[src/rtl/bcd_to_bin.sv]
// ---------------------------------------------------------------------------
// bcd_to_bin
//   Sequential reverse-double-dabble converter. It turns a 4-digit packed BCD
//   value (0000-9999) into a 16-bit unsigned binary value.
//   It uses a one-strobe-in / one-pulse-out handshake.
//
//   Optional feature macro: BCD2BIN_DIGIT_CHECK_EN
//     When it is defined, LOAD rejects any nibble greater than 9. The FSM then
//     skips straight to DONE, which reports bin_out = 0 and dec_err = 1.
//     When it is undefined, no check is made and dec_err is tied to 0.
//
// Ports
//   clk                 in   1   system clock, rising edge
//   rst                 in   1   synchronous, active-high reset
//   dec_in              in  16   packed BCD {thousands, hundreds, tens, units}
//   data_from_dec_rcvd  in   1   start strobe, sampled in IDLE only
//   bin_out             out 16   conversion result, held until the next DONE
//   data_from_bin_trcvd out  1   one-clock done pulse
//   busy                out  1   high in every state other than IDLE
//   dec_err             out  1   invalid-digit flag (check feature only)
// ---------------------------------------------------------------------------
module bcd_to_bin (
  input  logic        clk,
  input  logic        rst,
  input  logic [15:0] dec_in,
  input  logic        data_from_dec_rcvd,
  output logic [15:0] bin_out,
  output logic        data_from_bin_trcvd,
  output logic        busy,
  output logic        dec_err
);

  typedef enum logic [2:0] {
    IDLE  = 3'd0,
    LOAD  = 3'd1,
    SHIFT = 3'd2,
    SUB   = 3'd3,
    DONE  = 3'd4
  } state_t;

  state_t      state, state_nx;
  logic [15:0] bcd;
  logic [15:0] bin;
  logic [4:0]  i;
  logic        load_bad;

  // Per-nibble correction that undoes the doubling: any nibble >= 8 loses 3.
  // Each nibble wraps on its own; no borrow crosses nibble boundaries.
  function automatic logic [15:0] sub3(input logic [15:0] v);
    logic [15:0] r;
    logic [3:0]  n;
    r = v;
    for (int k = 0; k < 4; k++) begin
      n = v[4*k +: 4];
      r[4*k +: 4] = (n >= 4'd8) ? n - 4'd3 : n;
    end
    return r;
  endfunction

`ifdef BCD2BIN_DIGIT_CHECK_EN
  logic err_q;

  function automatic logic has_bad_digit(input logic [15:0] v);
    logic bad;
    bad = 1'b0;
    for (int k = 0; k < 4; k++)
      if (v[4*k +: 4] > 4'd9) bad = 1'b1;
    return bad;
  endfunction

  assign load_bad = has_bad_digit(dec_in);
`else
  assign load_bad = 1'b0;
  assign dec_err  = 1'b0;
`endif

  // Next-state logic.
  // NOTE: assigning the default first keeps every path covered, so no latch is inferred.
  always_comb begin
    state_nx = state;
    case (state)
      IDLE:    if (data_from_dec_rcvd) state_nx = LOAD;
      LOAD:    state_nx = load_bad ? DONE : SHIFT;
      SHIFT:   state_nx = SUB;
      SUB:     state_nx = (i == 5'd16) ? DONE : SHIFT;
      DONE:    state_nx = IDLE;
      default: state_nx = IDLE;
    endcase
  end

  // State, datapath and registered outputs.
  // NOTE: non-blocking assignments let every register see the pre-edge values of the others.
  always_ff @(posedge clk) begin
    if (rst) begin
      state               <= IDLE;
      bcd                 <= '0;
      bin                 <= '0;
      i                   <= '0;
      bin_out             <= '0;
      data_from_bin_trcvd <= 1'b0;
      busy                <= 1'b0;
`ifdef BCD2BIN_DIGIT_CHECK_EN
      err_q               <= 1'b0;
      dec_err             <= 1'b0;
`endif
    end else begin
      state               <= state_nx;
      // busy is registered from the next state, so it tracks state != IDLE.
      busy                <= (state_nx != IDLE);
      data_from_bin_trcvd <= (state == DONE);

      case (state)
        LOAD: begin
          bcd <= dec_in;
          bin <= '0;
          i   <= '0;
`ifdef BCD2BIN_DIGIT_CHECK_EN
          err_q <= load_bad;
`endif
        end
        SHIFT: begin
          // 32-bit right shift of {bcd, bin}: bcd[0] moves into bin[15].
          {bcd, bin} <= {1'b0, bcd, bin[15:1]};
          i          <= i + 5'd1;
        end
        SUB: begin
          bcd <= sub3(bcd);
        end
        DONE: begin
          i <= '0;
`ifdef BCD2BIN_DIGIT_CHECK_EN
          bin_out <= err_q ? 16'h0000 : bin;
          dec_err <= err_q;
`else
          bin_out <= bin;
`endif
        end
        default: ;
      endcase
    end
  end

endmodule

[config.mk]
export PLATFORM = asap7
export DESIGN_NAME = bcd_to_bin
export DESIGN_NICKNAME = d
export VERILOG_FILES = /design/src/rtl/bcd_to_bin.sv
export SDC_FILE = /design/constraint.sdc
export NUM_CORES = 1
export LEC_CHECK = 0
export ABC_AREA = 1
export BUFFER_PORTS_ARGS = -buffer_cell BUFx2_ASAP7_75t_R
export CAP_MARGIN = 20
export CELL_PAD_IN_SITES_DETAIL_PLACEMENT = 0
export CELL_PAD_IN_SITES_GLOBAL_PLACEMENT = 1
export CORE_MARGIN = 1.2
export CORE_UTILIZATION = 42
export CORNER = BC
export CTS_BUF_LIST = BUFx4_ASAP7_75t_R BUFx8_ASAP7_75t_R BUFx16f_ASAP7_75t_R
export DETAILED_ROUTE_END_ITERATION = 10
export GPL_TIMING_DRIVEN = 0
export PLACE_DENSITY = 0.87
export RECOVER_POWER = 100
export SETUP_SLACK_MARGIN = 10.0
export SYNTH_ARGS = -nofsm -noshare
export SYNTH_HDL_FRONTEND = slang
export SYNTH_SLANG_ARGS = --single-unit
[constraint.sdc]
# times in ps, capacitances in fF
create_clock -name clk -period 150 [get_ports clk]
set_input_delay 7.5 -clock clk [delete_from_list [all_inputs] [get_ports clk]]
set_output_delay 7.5 -clock clk [all_outputs]
set_load 0.5 [all_outputs]
==> impl_metrics.prom, run 1 <==
# TYPE chip_impl_metric gauge
chip_impl_metric{name="global_route.usage.total",unit="%"} 6.87
chip_impl_info{name="worstReg2RegStart",value="state[1]$_SDFF_PP0_"} 1
chip_impl_info{name="clock_tree.root_cell",value="BUFx4_ASAP7_75t_R"} 1
chip_impl_info{name="worstPathCellList",value="BUFx6f -> NOR2x2 -> NOR2x2 -> BUFx6f -> NOR2x1 -> OA21x2"} 1
chip_impl_metric{name="worstSkewPairLatency",unit="ps"} 46
chip_impl_info{name="critPathLaunchType",value="register"} 1
chip_impl_metric{name="postLayoutSetupSlackWorst",unit="ps"} -10.5
chip_impl_metric{name="syn_nets",unit=""} 380
chip_impl_info{name="rsz_0062_raised_after_global_routing",value="yes"} 1
chip_impl_metric{name="design.core.area",unit="µm²"} 107
chip_impl_metric{name="postSynthCellCount",unit=""} 361
chip_impl_metric{name="fmaxAchievable",unit="MHz"} 6230
chip_impl_metric{name="finalWorstPathRequiredPeriod",unit="ps"} 161
chip_impl_metric{name="worst_pin_slew",unit="ps"} 54.1
chip_impl_metric{name="p_sw",unit="µW"} 467
chip_impl_metric{name="sw_frac_of_total",unit="%"} 32.2
chip_impl_info{name="violations",value="setup timing"} 1
chip_impl_metric{name="routed_via_density",unit=""} 6.04
chip_impl_metric{name="intPower",unit="µW"} 982
chip_impl_metric{name="synth.ff_latch_count",unit=""} 58
chip_impl_info{name="crit_path_capture_type",value="register"} 1
chip_impl_metric{name="pwr_density_cell",unit="mW/mm²"} 24500
chip_impl_metric{name="clock_power_share",unit="%"} 30.0
chip_impl_metric{name="finalSetupViolations",unit=""} 38
chip_impl_metric{name="seq_power_share",unit="%"} 45.2
chip_impl_metric{name="netlist_area",unit="µm²"} 46.6
chip_impl_metric{name="grt_start_max_net_pins",unit=""} 11
chip_impl_metric{name="synth.yosys.seq_area_share",unit="%"} 36.3
chip_impl_metric{name="finalNetCount",unit=""} 479
chip_impl_info{name="crit_family",value="simple AND/OR/NAND/NOR gates"} 1
chip_impl_metric{name="crit_path_max_fanout",unit=""} 7
chip_impl_metric{name="final-hold-violation-count",unit=""} 0
chip_impl_info{name="tritoncts",value="done"} 1
chip_impl_metric{name="maxCapViolCount",unit=""} 0
chip_impl_metric{name="drtIter0Drc",unit=""} 27
chip_impl_metric{name="total_leakage_power",unit="nW"} 37.4
chip_impl_metric{name="placed_cells_incl_taps",unit=""} 472
chip_impl_metric{name="maxSlewHeadroom",unit="%"} 83.1
chip_impl_metric{name="synthesized_area_per_cell",unit="µm²"} 0.129
chip_impl_metric{name="wl_per_cell",unit="µm"} 1.65
chip_impl_metric{name="power.ir.vdd_worst",unit="µV"} 9180
chip_impl_metric{name="final_cells",unit=""} 541
chip_impl_metric{name="fp.dieH",unit="µm"} 12.9
chip_impl_metric{name="yosysWarningCount",unit=""} 1
chip_impl_metric{name="r2r_slack",unit="ps"} -11
chip_impl_info{name="hold_end",value="bcd[15]$_SDFFE_PP0P_"} 1
chip_impl_metric{name="grt_overflow_total",unit=""} 0
chip_impl_metric{name="port-buffer-count",unit=""} 35
chip_impl_info{name="synth_ff_type",value="DFFHQNx1_ASAP7_75t_R"} 1
chip_impl_metric{name="antennaDiodeCount",unit=""} 0
chip_impl_metric{name="post_route_cells_drive_above_1_share",unit="%"} 41.3
chip_impl_metric{name="maxSlewViolCount",unit=""} 0
chip_impl_metric{name="power_frac_comb",unit="%"} 24.8
chip_impl_metric{name="clock_sinks",unit=""} 58
chip_impl_metric{name="numCtsBuffers",unit=""} 9
chip_impl_metric{name="asyncSetResetFlopFracSynth",unit="%"} 0
chip_impl_metric{name="globalplace.congestion",unit=""} 0.535
chip_impl_metric{name="top_level_ports",unit=""} 38
chip_impl_metric{name="dr_drc_count",unit=""} 0
chip_impl_info{name="crit-reg2reg-capture",value="bin[14]$_SDFFE_PP0P_"} 1
chip_impl_metric{name="utilization",unit="%"} 54.9
chip_impl_metric{name="required_arrival_time_at_the_worst_endpoint",unit="ps"} 188
chip_impl_metric{name="die_area",unit="µm²"} 167
chip_impl_info{name="crit_slowest_cell",value="DFFHQNx1_ASAP7_75t_R"} 1
chip_impl_metric{name="half_perimeter_wire_length_of_the_detailed_placement_result",unit="µm"} 609
chip_impl_metric{name="worstPathArrival",unit="ps"} 199
chip_impl_metric{name="distinct_cells_synth",unit=""} 32
chip_impl_metric{name="core.rowCount",unit=""} 38
chip_impl_metric{name="firstDrtPassIters",unit=""} 2
chip_impl_metric{name="clock_skew",unit="ps"} 2.58
chip_impl_metric{name="flow.area_growth_from_synthesis",unit="%"} 26.6
chip_impl_metric{name="register_clock_pin_slew_on_the_reported_worst_setup_and_hold_paths",unit="ps"} 16
chip_impl_metric{name="final_min_period_over_clock_period",unit="%"} 107
chip_impl_metric{name="start_util",unit="%"} 43.4
chip_impl_metric{name="r2r.worst_path.cells",unit=""} 6
chip_impl_metric{name="routed-via-count",unit=""} 3269
chip_impl_metric{name="grt_pass1_wl",unit="mm"} 1.49
chip_impl_metric{name="die_wd",unit="µm"} 12.9
chip_impl_info{name="run_status",value="finished, violations left"} 1
chip_impl_metric{name="post-route-cell-area",unit="µm²"} 59.0
chip_impl_info{name="hold_path_class",value="in2reg"} 1
chip_impl_metric{name="ctsLongestPathBuffers",unit=""} 2
chip_impl_metric{name="total_wire_length",unit="µm"} 895
chip_impl_metric{name="timing.critical_path.slowest_cell_delay",unit="ps"} 38
chip_impl_info{name="crit_type",value="reg2reg"} 1
chip_impl_metric{name="fillers",unit=""} 540
chip_impl_metric{name="cts_htree_levels",unit=""} 3
chip_impl_metric{name="via_count_of_the_first_global_routing_pass",unit=""} 3236
chip_impl_metric{name="area_of_placed_instances",unit="µm²"} 51.6
chip_impl_metric{name="timing.critical_path.buf_inv",unit=""} 2
chip_impl_metric{name="ant_nets",unit=""} 0
chip_impl_metric{name="worstHoldPathCells",unit=""} 5
chip_impl_info{name="hold_start",value="dec_in[15]"} 1
worst register-to-register path: stages, from the launching register on:
cell                  delay [ps]
DFFHQNx1_ASAP7_75t_R          38
BUFx6f_ASAP7_75t_R            19
NOR2x2_ASAP7_75t_R            23
NOR2x2_ASAP7_75t_R            25
BUFx6f_ASAP7_75t_R            22
NOR2x1_ASAP7_75t_R             9
OA21x2_ASAP7_75t_R            16
worst max-delay path by stage:
stage / startpoint / to / depth (start not counted)
after floorplan: state[1]$_SDFF_PP0_ / bin[12]$_SDFFE_PP0P_ / 7
after global placement: state[1]$_SDFF_PP0_ / bin[6]$_SDFFE_PP0P_ / 7
after detailed placement: state[1]$_SDFF_PP0_ / bin[7]$_SDFFE_PP0P_ / 7
after CTS: state[0]$_SDFF_PP0_ / bcd[4]$_SDFFE_PP0P_ / 8
after global routing: state[0]$_SDFF_PP0_ / bcd[4]$_SDFFE_PP0P_ / 8
final: state[1]$_SDFF_PP0_ / bin[14]$_SDFFE_PP0P_ / 6
placed cells by master (no fill, tap or decap), drive strengths merged, types with 10 or more instances in the layout:
master  instances
NOR2           55
AO21           23
AOI21          37
AND2           10
OA21           21
DFFHQN         58
NAND2          18
INV            49
OAI21          42
BUF           120
Yosys cell counts (2+ instances only):
cell type	instances	area, µm²
NOR2x1_ASAP7_75t_R	50	4.37
OR3x1_ASAP7_75t_R	4	0.350
AOI211x1_ASAP7_75t_R	4	0.700
AOI21x1_ASAP7_75t_R	37	4.32
OA21x2_ASAP7_75t_R	21	2.14
AO21x1_ASAP7_75t_R	23	2.01
OAI22x1_ASAP7_75t_R	2	0.292
DFFHQNx1_ASAP7_75t_R	58	16.9
INVx4_ASAP7_75t_R	3	0.262
BUFx3_ASAP7_75t_R	3	0.262
AND3x1_ASAP7_75t_R	4	0.350
INVx2_ASAP7_75t_R	2	0.117
NAND2x2_ASAP7_75t_R	3	0.437
OA22x2_ASAP7_75t_R	2	0.292
XNOR2x2_ASAP7_75t_R	4	0.642
OAI21x1_ASAP7_75t_R	42	4.90
INVx1_ASAP7_75t_R	38	1.66
NAND3x1_ASAP7_75t_R	2	0.321
NAND2x1_ASAP7_75t_R	15	1.31
NOR3x1_ASAP7_75t_R	4	0.642
BUFx6f_ASAP7_75t_R	5	0.729
AND2x2_ASAP7_75t_R	10	0.875
BUFx4f_ASAP7_75t_R	3	0.350
NOR2x2_ASAP7_75t_R	5	0.729
BUFx2_ASAP7_75t_R	10	0.729
flip-flops by register name, indices dropped and copies added (netlist names):
signal / count
data_from_bin_trcvd: 1
bin: 16
bcd: 16
busy: 1
i: 5
bin_out: 16
state: 3
repair_timing:
item,CTS,global route
resized for setup,22,20
setup endpoints to repair,48,55
hold buffers,28,0
setup buffers,18,2
pin swaps,18,7
endpoints found under the hold margin,19,0
gates cloned,4,1
cells by family (layout without fill, tap and decap cells):
family,Yosys count,in the layout,share of synthesized area [%]
other cells,1,1,0.0938
flops,58,58,36.3
compound gates,132,132,31.7
xor+xnor,5,5,1.72
buf+inv,65,169,9.07
simple gates,100,100,21.2
routing by layer:
metal	track usage (%)	routed length, µm	vias up
M5	1.60	20	0
M7	0	0	-
M2	14.7	348	1742
M3	14.4	453	128
M4	2.67	73	25
M6	0	0	0
M1	-	-	1374
power groups by stage:
stage / clock [mW] / sequential [mW] / combinational (mW)
2_1_floorplan: 0 / 0.671 / 0.259
3_3_place_gp: 0 / 0.674 / 0.292
3_5_place_dp: 0 / 0.675 / 0.295
4_1_cts: 0.437 / 0.655 / 0.350
5_1_grt: 0.456 / 0.656 / 0.374
6_report: 0.435 / 0.655 / 0.360
metrics by stage:
step                TNS [ps]  setup WS, ps  total power, mW  hold WS (ps)
global placement        -637         -21.0            0.967          26.7
finish                  -232         -10.5             1.45         0.663
detailed placement      -677         -22.1            0.970          27.0
floorplan               -202         -9.55            0.930          12.9
global route            -403         -13.3             1.49        -0.214
CTS                     -134         -6.51             1.44         0.569
cell type report:
class	count	area, µm²	area share, %
timing repair buffer	88	7.28	12.3
clock inverter	5	0.350	0.593
clock buffer	11	1.20	2.02
tie	1	0.0437	0.0741
inverter	44	2.20	3.73
buffer	21	2.65	4.49
sequential	58	16.9	28.6
multi-input combinational	237	26.2	44.4
tap	76	2.22	3.75
Note: power is estimated with default switching activity, not from simulation.
==> run 2: changes to the inputs <==
ABC_AREA = default   (was 1)
CORE_UTILIZATION = 43   (was 42)
PLACE_DENSITY = 0.88   (was 0.87)
==> run 2 against run 1 <==
The run still ends with setup timing unresolved. Total power up 1.1%. Non-clock buffer count down 11. Die area down 1.3%. Clock skew down 0.26 ps. Final cell count down 6.8%. Sequential share of layout area up 0.60 points. Critical endpoint is now bcd[15]$_SDFFE_PP0P_.
==> impl_metrics.prom, run 2 <==
# TYPE chip_impl_metric gauge
chip_impl_metric{name="core.rowCount",unit=""} 38
chip_impl_metric{name="grt_pass1_wl",unit="mm"} 1.52
chip_impl_metric{name="ant_nets",unit=""} 0
chip_impl_info{name="synth_ff_type",value="DFFHQNx1_ASAP7_75t_R"} 1
chip_impl_info{name="violations",value="setup timing"} 1
chip_impl_info{name="crit_path_capture_type",value="register"} 1
chip_impl_metric{name="synth.yosys.seq_area_share",unit="%"} 36.0
chip_impl_metric{name="total_wire_length",unit="µm"} 959
chip_impl_info{name="worstReg2RegStart",value="state[0]$_SDFF_PP0_"} 1
chip_impl_metric{name="ctsLongestPathBuffers",unit=""} 2
chip_impl_metric{name="fmaxAchievable",unit="MHz"} 6090
chip_impl_info{name="tritoncts",value="done"} 1
chip_impl_info{name="layout_commonest_cell",value="BUFx2_ASAP7_75t_R"} 1
chip_impl_metric{name="antennaDiodeCount",unit=""} 0
chip_impl_metric{name="firstDrtPassIters",unit=""} 4
chip_impl_metric{name="port-buffer-count",unit=""} 36
chip_impl_metric{name="finalSetupViolations",unit=""} 53
chip_impl_metric{name="pwr_density_cell",unit="mW/mm²"} 25300
chip_impl_metric{name="yosysWarningCount",unit=""} 1
chip_impl_metric{name="grt_overflow_total",unit=""} 0
chip_impl_metric{name="design.core.area",unit="µm²"} 106
chip_impl_info{name="run_status",value="finished, violations left"} 1
chip_impl_metric{name="fp.dieH",unit="µm"} 12.9
chip_impl_metric{name="wl_m4",unit="µm"} 80
chip_impl_info{name="hold_start",value="data_from_dec_rcvd"} 1
chip_impl_metric{name="required_arrival_time_at_the_worst_endpoint",unit="ps"} 195
chip_impl_metric{name="dr_drc_count",unit=""} 0
chip_impl_info{name="rsz_0062_raised_after_global_routing",value="yes"} 1
chip_impl_metric{name="routed-wl-m3",unit="µm"} 484
chip_impl_info{name="layout.cells.most_common_list",value="BUFx2_ASAP7_75t_R (62), DFFHQNx1_ASAP7_75t_R (57), INVx1_ASAP7_75t_R (35), OA211x2_ASAP7_75t_R (35), NAND2x1_ASAP7_75t_R (29)"} 1
chip_impl_metric{name="worst_pin_slew",unit="ps"} 46.9
chip_impl_metric{name="fillers",unit=""} 524
chip_impl_info{name="yosysMostFrequentCell",value="DFFHQNx1_ASAP7_75t_R"} 1
chip_impl_info{name="synth_top_cells_by_area",value="DFFHQNx1_ASAP7_75t_R (36%), OA211x2_ASAP7_75t_R (8.7%), NAND2x1_ASAP7_75t_R (6.5%), OAI22x1_ASAP7_75t_R (5.3%), OA21x2_ASAP7_75t_R (3.7%)"} 1
chip_impl_metric{name="drtIter0Drc",unit=""} 61
chip_impl_info{name="worstPathCellList",value="BUFx6f -> BUFx3 -> BUFx6f -> OR2x2 -> AO21x1 -> AO21x1 -> OA211x2"} 1
chip_impl_metric{name="cts_htree_levels",unit=""} 3
chip_impl_metric{name="die_area",unit="µm²"} 165
chip_impl_metric{name="yosys.area.top_type_share",unit="%"} 36.0
chip_impl_metric{name="postSynthCellCount",unit=""} 344
chip_impl_metric{name="syn_nets",unit=""} 363
chip_impl_metric{name="half_perimeter_wire_length_of_the_detailed_placement_result",unit="µm"} 665
chip_impl_info{name="hold_path_class",value="in2reg"} 1
chip_impl_metric{name="hold_slack",unit="ps"} 2.00
chip_impl_metric{name="finalWorstPathRequiredPeriod",unit="ps"} 164
chip_impl_metric{name="power.ir.vdd_worst",unit="µV"} 9170
chip_impl_info{name="crit_type",value="reg2reg"} 1
chip_impl_info{name="biggestRegsByFlops",value="bcd x16, bin x16, bin_out x16"} 1
chip_impl_metric{name="synthesized_area_per_cell",unit="µm²"} 0.137
chip_impl_metric{name="start_util",unit="%"} 44.2
chip_impl_info{name="cell_taking_the_most_area_after_synthesis",value="DFFHQNx1_ASAP7_75t_R"} 1
chip_impl_metric{name="asyncSetResetFlopFracSynth",unit="%"} 0
chip_impl_metric{name="global_route.usage.total",unit="%"} 7.16
chip_impl_metric{name="postLayoutSetupSlackWorst",unit="ps"} -14.1
chip_impl_metric{name="post_route_cells_drive_above_1_share",unit="%"} 50.7
chip_impl_metric{name="maxSlewViolCount",unit=""} 0
chip_impl_metric{name="totalNegativeSetupSlack",unit="ps"} -470
chip_impl_metric{name="timing.critical_path.slowest_cell_delay",unit="ps"} 41
chip_impl_metric{name="routed_via_density",unit=""} 6.71
chip_impl_metric{name="distinct_cells_synth",unit=""} 37
chip_impl_metric{name="wirelength_m2",unit="µm"} 379
chip_impl_metric{name="final-hold-violation-count",unit=""} 0
chip_impl_metric{name="register_clock_pin_slew_on_the_reported_worst_setup_and_hold_paths",unit="ps"} 15
chip_impl_metric{name="crit_path_max_fanout",unit=""} 8
chip_impl_metric{name="maxSlewHeadroom",unit="%"} 85.3
chip_impl_metric{name="flow.area_growth_from_synthesis",unit="%"} 23.2
chip_impl_info{name="crit_start",value="state[0]$_SDFF_PP0_"} 1
chip_impl_metric{name="top_level_ports",unit=""} 38
chip_impl_metric{name="clock_sinks",unit=""} 58
chip_impl_metric{name="finalNetCount",unit=""} 442
chip_impl_metric{name="numCtsBuffers",unit=""} 9
chip_impl_metric{name="power.total",unit="mW"} 1.46
chip_impl_info{name="netlist_top_cells_count",value="DFFHQNx1_ASAP7_75t_R (58), INVx1_ASAP7_75t_R (36), NAND2x1_ASAP7_75t_R (35), OA211x2_ASAP7_75t_R (35)"} 1
chip_impl_metric{name="globalplace.congestion",unit=""} 0.522
chip_impl_metric{name="die_wd",unit="µm"} 12.9
chip_impl_info{name="route.top_layer_used",value="M5"} 1
chip_impl_metric{name="wl_per_cell",unit="µm"} 1.90
chip_impl_info{name="critPathLaunchType",value="register"} 1
chip_impl_metric{name="synth.ff_latch_count",unit=""} 58
chip_impl_metric{name="netlist_area",unit="µm²"} 47.0
chip_impl_metric{name="worstPathArrival",unit="ps"} 209
chip_impl_metric{name="maxCapViolCount",unit=""} 0
chip_impl_info{name="crit_slowest_cell",value="DFFHQNx1_ASAP7_75t_R"} 1
chip_impl_metric{name="routed-via-count",unit=""} 3382
chip_impl_info{name="clock_tree.root_cell",value="BUFx4_ASAP7_75t_R"} 1
chip_impl_metric{name="via_count_of_the_first_global_routing_pass",unit=""} 3163
chip_impl_metric{name="final_min_period_over_clock_period",unit="%"} 109
chip_impl_metric{name="worstSkewPairLatency",unit="ps"} 45
chip_impl_metric{name="clock_skew",unit="ps"} 2.32
chip_impl_metric{name="grt_start_max_net_pins",unit=""} 12
chip_impl_metric{name="total_leakage_power",unit="nW"} 40.3
==> run 2: layout make-up <==
class	instances	area (µm²)	area share [%]
inverters	38	1.72	2.97
clock buffers	12	1.52	2.62
repair buffers	67	5.72	9.87
flip-flops and latches	58	16.9	29.2
tie cells	1	0.0437	0.0756
clock inverters	4	0.262	0.453
well taps	76	2.22	3.83
multi-input cells	217	25.4	43.9
plain buffers	31	4.05	7.00
==> run 2: what timing repair did <==
action,in CTS,in global routing
hold buffers,10,2
setup buffers,10,6
gates cloned,2,3
pin swaps,1,7
setup endpoints to repair,57,57
hold endpoints to repair,10,2
gates resized for setup,21,9
==> run 2: stage by stage <==
step                setup slack [ps]  std cells  util, %  cell area [µm²]
floorplan                      -8.59        344        -             47.7
global placement               -17.3        456     49.4             52.5
detailed placement             -18.8        456     49.4             52.5
CTS                            -12.9        494     53.4             56.8
global route                   -18.8        504     54.4             57.9
finish                         -14.1        504     54.4             57.9
==> run 2: path summary, 6_finish.rpt <==
path | cells after the start | to | slack [ps]
worst max register to register | 7 | bcd[15]$_SDFFE_PP0P_ | -14
worst min register to register | 2 | bin_out[7]$_SDFFE_PP0P_ | 51
worst min-delay path | 4 | state[0]$_SDFF_PP0_ | 2
worst max-delay path | 7 | bcd[15]$_SDFFE_PP0P_ | -14
==> run 2: worst max-delay path: cells and delay by family (launching register included) <==
kind / cells / cell delay [ps]
buffers and inverters: 3 / 48
DFF: 1 / 41
AOI/OAI and AO/OA: 3 / 57
and+or+nand+nor: 1 / 15
==> run 2: power breakdown <==
part / leakage [nW] / total, mW / switching (mW) / internal (mW)
registers: 9.55 / 0.640 / 0.0233 / 0.617
clock network: 1.40 / 0.487 / 0.229 / 0.259
logic: 29.3 / 0.338 / 0.164 / 0.173
total: 40.3 / 1.46 / 0.416 / 1.05
==> run 2: per-layer routing <==
metal  global-route usage (%)  vias to the layer above
M1                          -                     1374
M4                       2.43                       22
M3                       14.8                      164
M5                       1.41                        0
M7                          0                        -
M2                       16.1                     1822
M6                          0                        0
==> run 2: logic make-up after synthesis <==
logic type | count (synthesis) | share of synthesized area [%]
AO/OA/AOI/OAI | 117 | 33.2
XOR/XNOR | 1 | 0.372
buffers and inverters | 69 | 10.9
flip-flops | 58 | 36.0
other | 1 | 0.0931
AND/OR/NAND/NOR | 98 | 19.5
==> run 3: changes to the inputs <==
CORE_ASPECT_RATIO = 1.5   (was default)
==> run 3 against run 2 <==
The flow still finishes with violations (setup timing). Routed wire length grew 4.0%. Total power shrank 2.4%. First-iteration DRC count grew 130%. Final cell count grew 4.0%. Register-to-register slack is essentially flat. Fmax is essentially flat. Utilization grew 1.4 points. Global-route usage grew 0.14 points. Hold slack gained 0.54 ps. Sequential power is essentially flat. Sequential share of layout area shrank 0.46 points. Highest routed layer unchanged.
==> impl_metrics.prom, run 3 (synthesized netlist as in run 2, its figures left out) <==
# TYPE chip_impl_metric gauge
chip_impl_metric{name="wirelength_m2",unit="µm"} 356
chip_impl_metric{name="r2r.worst_path.cells",unit=""} 6
chip_impl_metric{name="power.ir.vdd_worst",unit="µV"} 5800
chip_impl_metric{name="placed_cells_incl_taps",unit=""} 472
chip_impl_metric{name="via_count_of_the_first_global_routing_pass",unit=""} 3320
chip_impl_metric{name="total_leakage_power",unit="nW"} 41.0
chip_impl_metric{name="clock_skew",unit="ps"} 2.32
chip_impl_metric{name="fmaxAchievable",unit="MHz"} 6090
chip_impl_info{name="crit-reg2reg-capture",value="bcd[1]$_SDFFE_PP0P_"} 1
chip_impl_info{name="layout_commonest_cell",value="BUFx2_ASAP7_75t_R"} 1
chip_impl_info{name="biggestRegsByFlops",value="bcd x16, bin x16, bin_out x16"} 1
chip_impl_metric{name="crit_path_max_fanout",unit=""} 6
chip_impl_metric{name="flow.area_growth_from_synthesis",unit="%"} 25.1
chip_impl_metric{name="worst_pin_slew",unit="ps"} 48.0
chip_impl_metric{name="routed-wl-m3",unit="µm"} 541
chip_impl_metric{name="finalWorstPathRequiredPeriod",unit="ps"} 164
chip_impl_metric{name="firstDrtPassIters",unit=""} 6
chip_impl_metric{name="drtIter0Drc",unit=""} 141
chip_impl_metric{name="cts_htree_levels",unit=""} 3
chip_impl_metric{name="grt_pass1_wl",unit="mm"} 1.57
chip_impl_info{name="layout.cells.most_common_list",value="BUFx2_ASAP7_75t_R (62), DFFHQNx1_ASAP7_75t_R (57), INVx1_ASAP7_75t_R (35), OA211x2_ASAP7_75t_R (35), NAND2x1_ASAP7_75t_R (29)"} 1
chip_impl_info{name="crit_path_capture_type",value="register"} 1
chip_impl_info{name="run_status",value="finished, violations left"} 1
chip_impl_info{name="crit_type",value="reg2reg"} 1
chip_impl_metric{name="maxCapViolCount",unit=""} 0
chip_impl_metric{name="die_area",unit="µm²"} 166
chip_impl_metric{name="core.rowCount",unit=""} 46
chip_impl_metric{name="numCtsBuffers",unit=""} 9
chip_impl_info{name="tritoncts",value="done"} 1
chip_impl_metric{name="routed-via-count",unit=""} 3433
chip_impl_metric{name="required_arrival_time_at_the_worst_endpoint",unit="ps"} 188
chip_impl_metric{name="post_route_cells_drive_above_1_share",unit="%"} 51.2
chip_impl_info{name="rsz_0062_raised_after_global_routing",value="yes"} 1
chip_impl_metric{name="half_perimeter_wire_length_of_the_detailed_placement_result",unit="µm"} 676
chip_impl_metric{name="place_ws",unit="ps"} -19.7
chip_impl_metric{name="globalplace.congestion",unit=""} 0.512
chip_impl_metric{name="finalSetupViolations",unit=""} 55
chip_impl_metric{name="wl_m4",unit="µm"} 75
chip_impl_metric{name="pwr_density_cell",unit="mW/mm²"} 24300
chip_impl_metric{name="clock_sinks",unit=""} 58
chip_impl_metric{name="maxSlewViolCount",unit=""} 0
chip_impl_metric{name="grt_start_max_net_pins",unit=""} 12
chip_impl_metric{name="port-buffer-count",unit=""} 36
chip_impl_info{name="clock_tree.root_cell",value="BUFx4_ASAP7_75t_R"} 1
chip_impl_info{name="hold_end",value="bcd[5]$_SDFFE_PP0P_"} 1
chip_impl_metric{name="global_route.usage.total",unit="%"} 7.31
chip_impl_metric{name="die_wd",unit="µm"} 10.9
chip_impl_metric{name="start_util",unit="%"} 44.6
chip_impl_metric{name="worstHoldPathCells",unit=""} 4
chip_impl_metric{name="total_wire_length",unit="µm"} 997
chip_impl_metric{name="final_min_period_over_clock_period",unit="%"} 109
chip_impl_metric{name="wl_per_cell",unit="µm"} 1.90
chip_impl_info{name="critPathLaunchType",value="register"} 1
chip_impl_metric{name="utilization",unit="%"} 55.8
chip_impl_metric{name="worstPathArrival",unit="ps"} 202
chip_impl_metric{name="fillers",unit=""} 563
chip_impl_info{name="worstReg2RegStart",value="state[0]$_SDFF_PP0_"} 1
chip_impl_metric{name="final_cells",unit=""} 524
chip_impl_metric{name="register_clock_pin_slew_on_the_reported_worst_setup_and_hold_paths",unit="ps"} 16
chip_impl_metric{name="routed_via_density",unit=""} 6.55
chip_impl_metric{name="grt_overflow_total",unit=""} 0
chip_impl_metric{name="finalNetCount",unit=""} 446
chip_impl_info{name="hold_path_class",value="in2reg"} 1
chip_impl_metric{name="postLayoutSetupSlackWorst",unit="ps"} -14.1
chip_impl_metric{name="top_level_ports",unit=""} 38
chip_impl_metric{name="maxSlewHeadroom",unit="%"} 85.0
chip_impl_metric{name="hold_slack",unit="ps"} 2.55
chip_impl_metric{name="ctsLongestPathBuffers",unit=""} 2
chip_impl_metric{name="design.core.area",unit="µm²"} 105
chip_impl_metric{name="antennaDiodeCount",unit=""} 0
chip_impl_metric{name="ant_nets",unit=""} 0
chip_impl_info{name="violations",value="setup timing"} 1
chip_impl_metric{name="final-hold-violation-count",unit=""} 0
chip_impl_info{name="hold_start",value="dec_in[5]"} 1
chip_impl_metric{name="fp.dieH",unit="µm"} 15.2
chip_impl_metric{name="r2r_slack",unit="ps"} -14
chip_impl_metric{name="worstSkewPairLatency",unit="ps"} 46
chip_impl_metric{name="dr_drc_count",unit=""} 0
## run 3: metrics by stage
step	power (mW)	TNS, ps	cell area, µm²
floorplan	0.923	-265	47.7
global placement	0.962	-663	53.0
detailed placement	0.964	-727	53.0
CTS	1.41	-470	57.4
global route	1.46	-770	58.8
finish	1.43	-581	58.8
## run 3: where the power goes
part	switching (mW)	internal (mW)	total [mW]
clock	0.234	0.204	0.438
combinational	0.167	0.184	0.351
sequential	0.0240	0.617	0.641
## run 3: timing repair
action	CTS	global route
gates resized for setup	18	12
gates cloned	2	5
pin swaps	3	8
setup buffers	12	4
hold buffers	13	0
endpoints found under the setup margin	57	56
endpoints found under the hold margin	11	0
## run 3: cell type report
cell class | count | area (µm²) | area share [%]
Tie cell | 1 | 0.0437 | 0.0744
Multi-Input combinational cell | 216 | 25.3 | 43.0
Timing Repair Buffer | 72 | 6.21 | 10.6
Buffer | 31 | 4.37 | 7.44
Inverter | 38 | 1.74 | 2.95
Sequential cell | 58 | 16.9 | 28.8
Clock inverter | 5 | 0.350 | 0.595
Clock buffer | 11 | 1.20 | 2.03
Tap cell | 92 | 2.68 | 4.56
## run 3: worst max path at each step
| stage | cells after the start | end | from | slack [ps] |
|---|---|---|---|---|
| finish | 6 | bcd[1]$_SDFFE_PP0P_ | state[0]$_SDFF_PP0_ | -14 |
| global route | 6 | bcd[10]$_SDFFE_PP0P_ | state[0]$_SDFF_PP0_ | -19 |
| CTS | 6 | bcd[9]$_SDFFE_PP0P_ | state[1]$_SDFF_PP0_ | -13 |
| detailed placement | 6 | bin_out[13]$_SDFFE_PP0P_ | state[1]$_SDFF_PP0_ | -20 |
| global placement | 6 | bin_out[14]$_SDFFE_PP0P_ | state[1]$_SDFF_PP0_ | -19 |
| floorplan | 7 | bin[10]$_SDFFE_PP0P_ | state[0]$_SDFF_PP0_ | -9 |
## run 3: worst max-delay path: stages (launching register included)
cell	delay, ps
DFFHQNx1_ASAP7_75t_R	46
BUFx6f_ASAP7_75t_R	21
NOR2x2_ASAP7_75t_R	14
BUFx6f_ASAP7_75t_R	16
AND4x1_ASAP7_75t_R	22
OA31x2_ASAP7_75t_R	19
OA21x2_ASAP7_75t_R	15
## run 3: layer usage
layer	up-vias	track usage [%]	share of wire (%)
M3	161	16.5	54
M5	0	1.88	2.3
M6	0	0	0
M7	-	0	0
M2	1867	14.3	36
M4	24	2.45	7.5
M1	1381	-	-
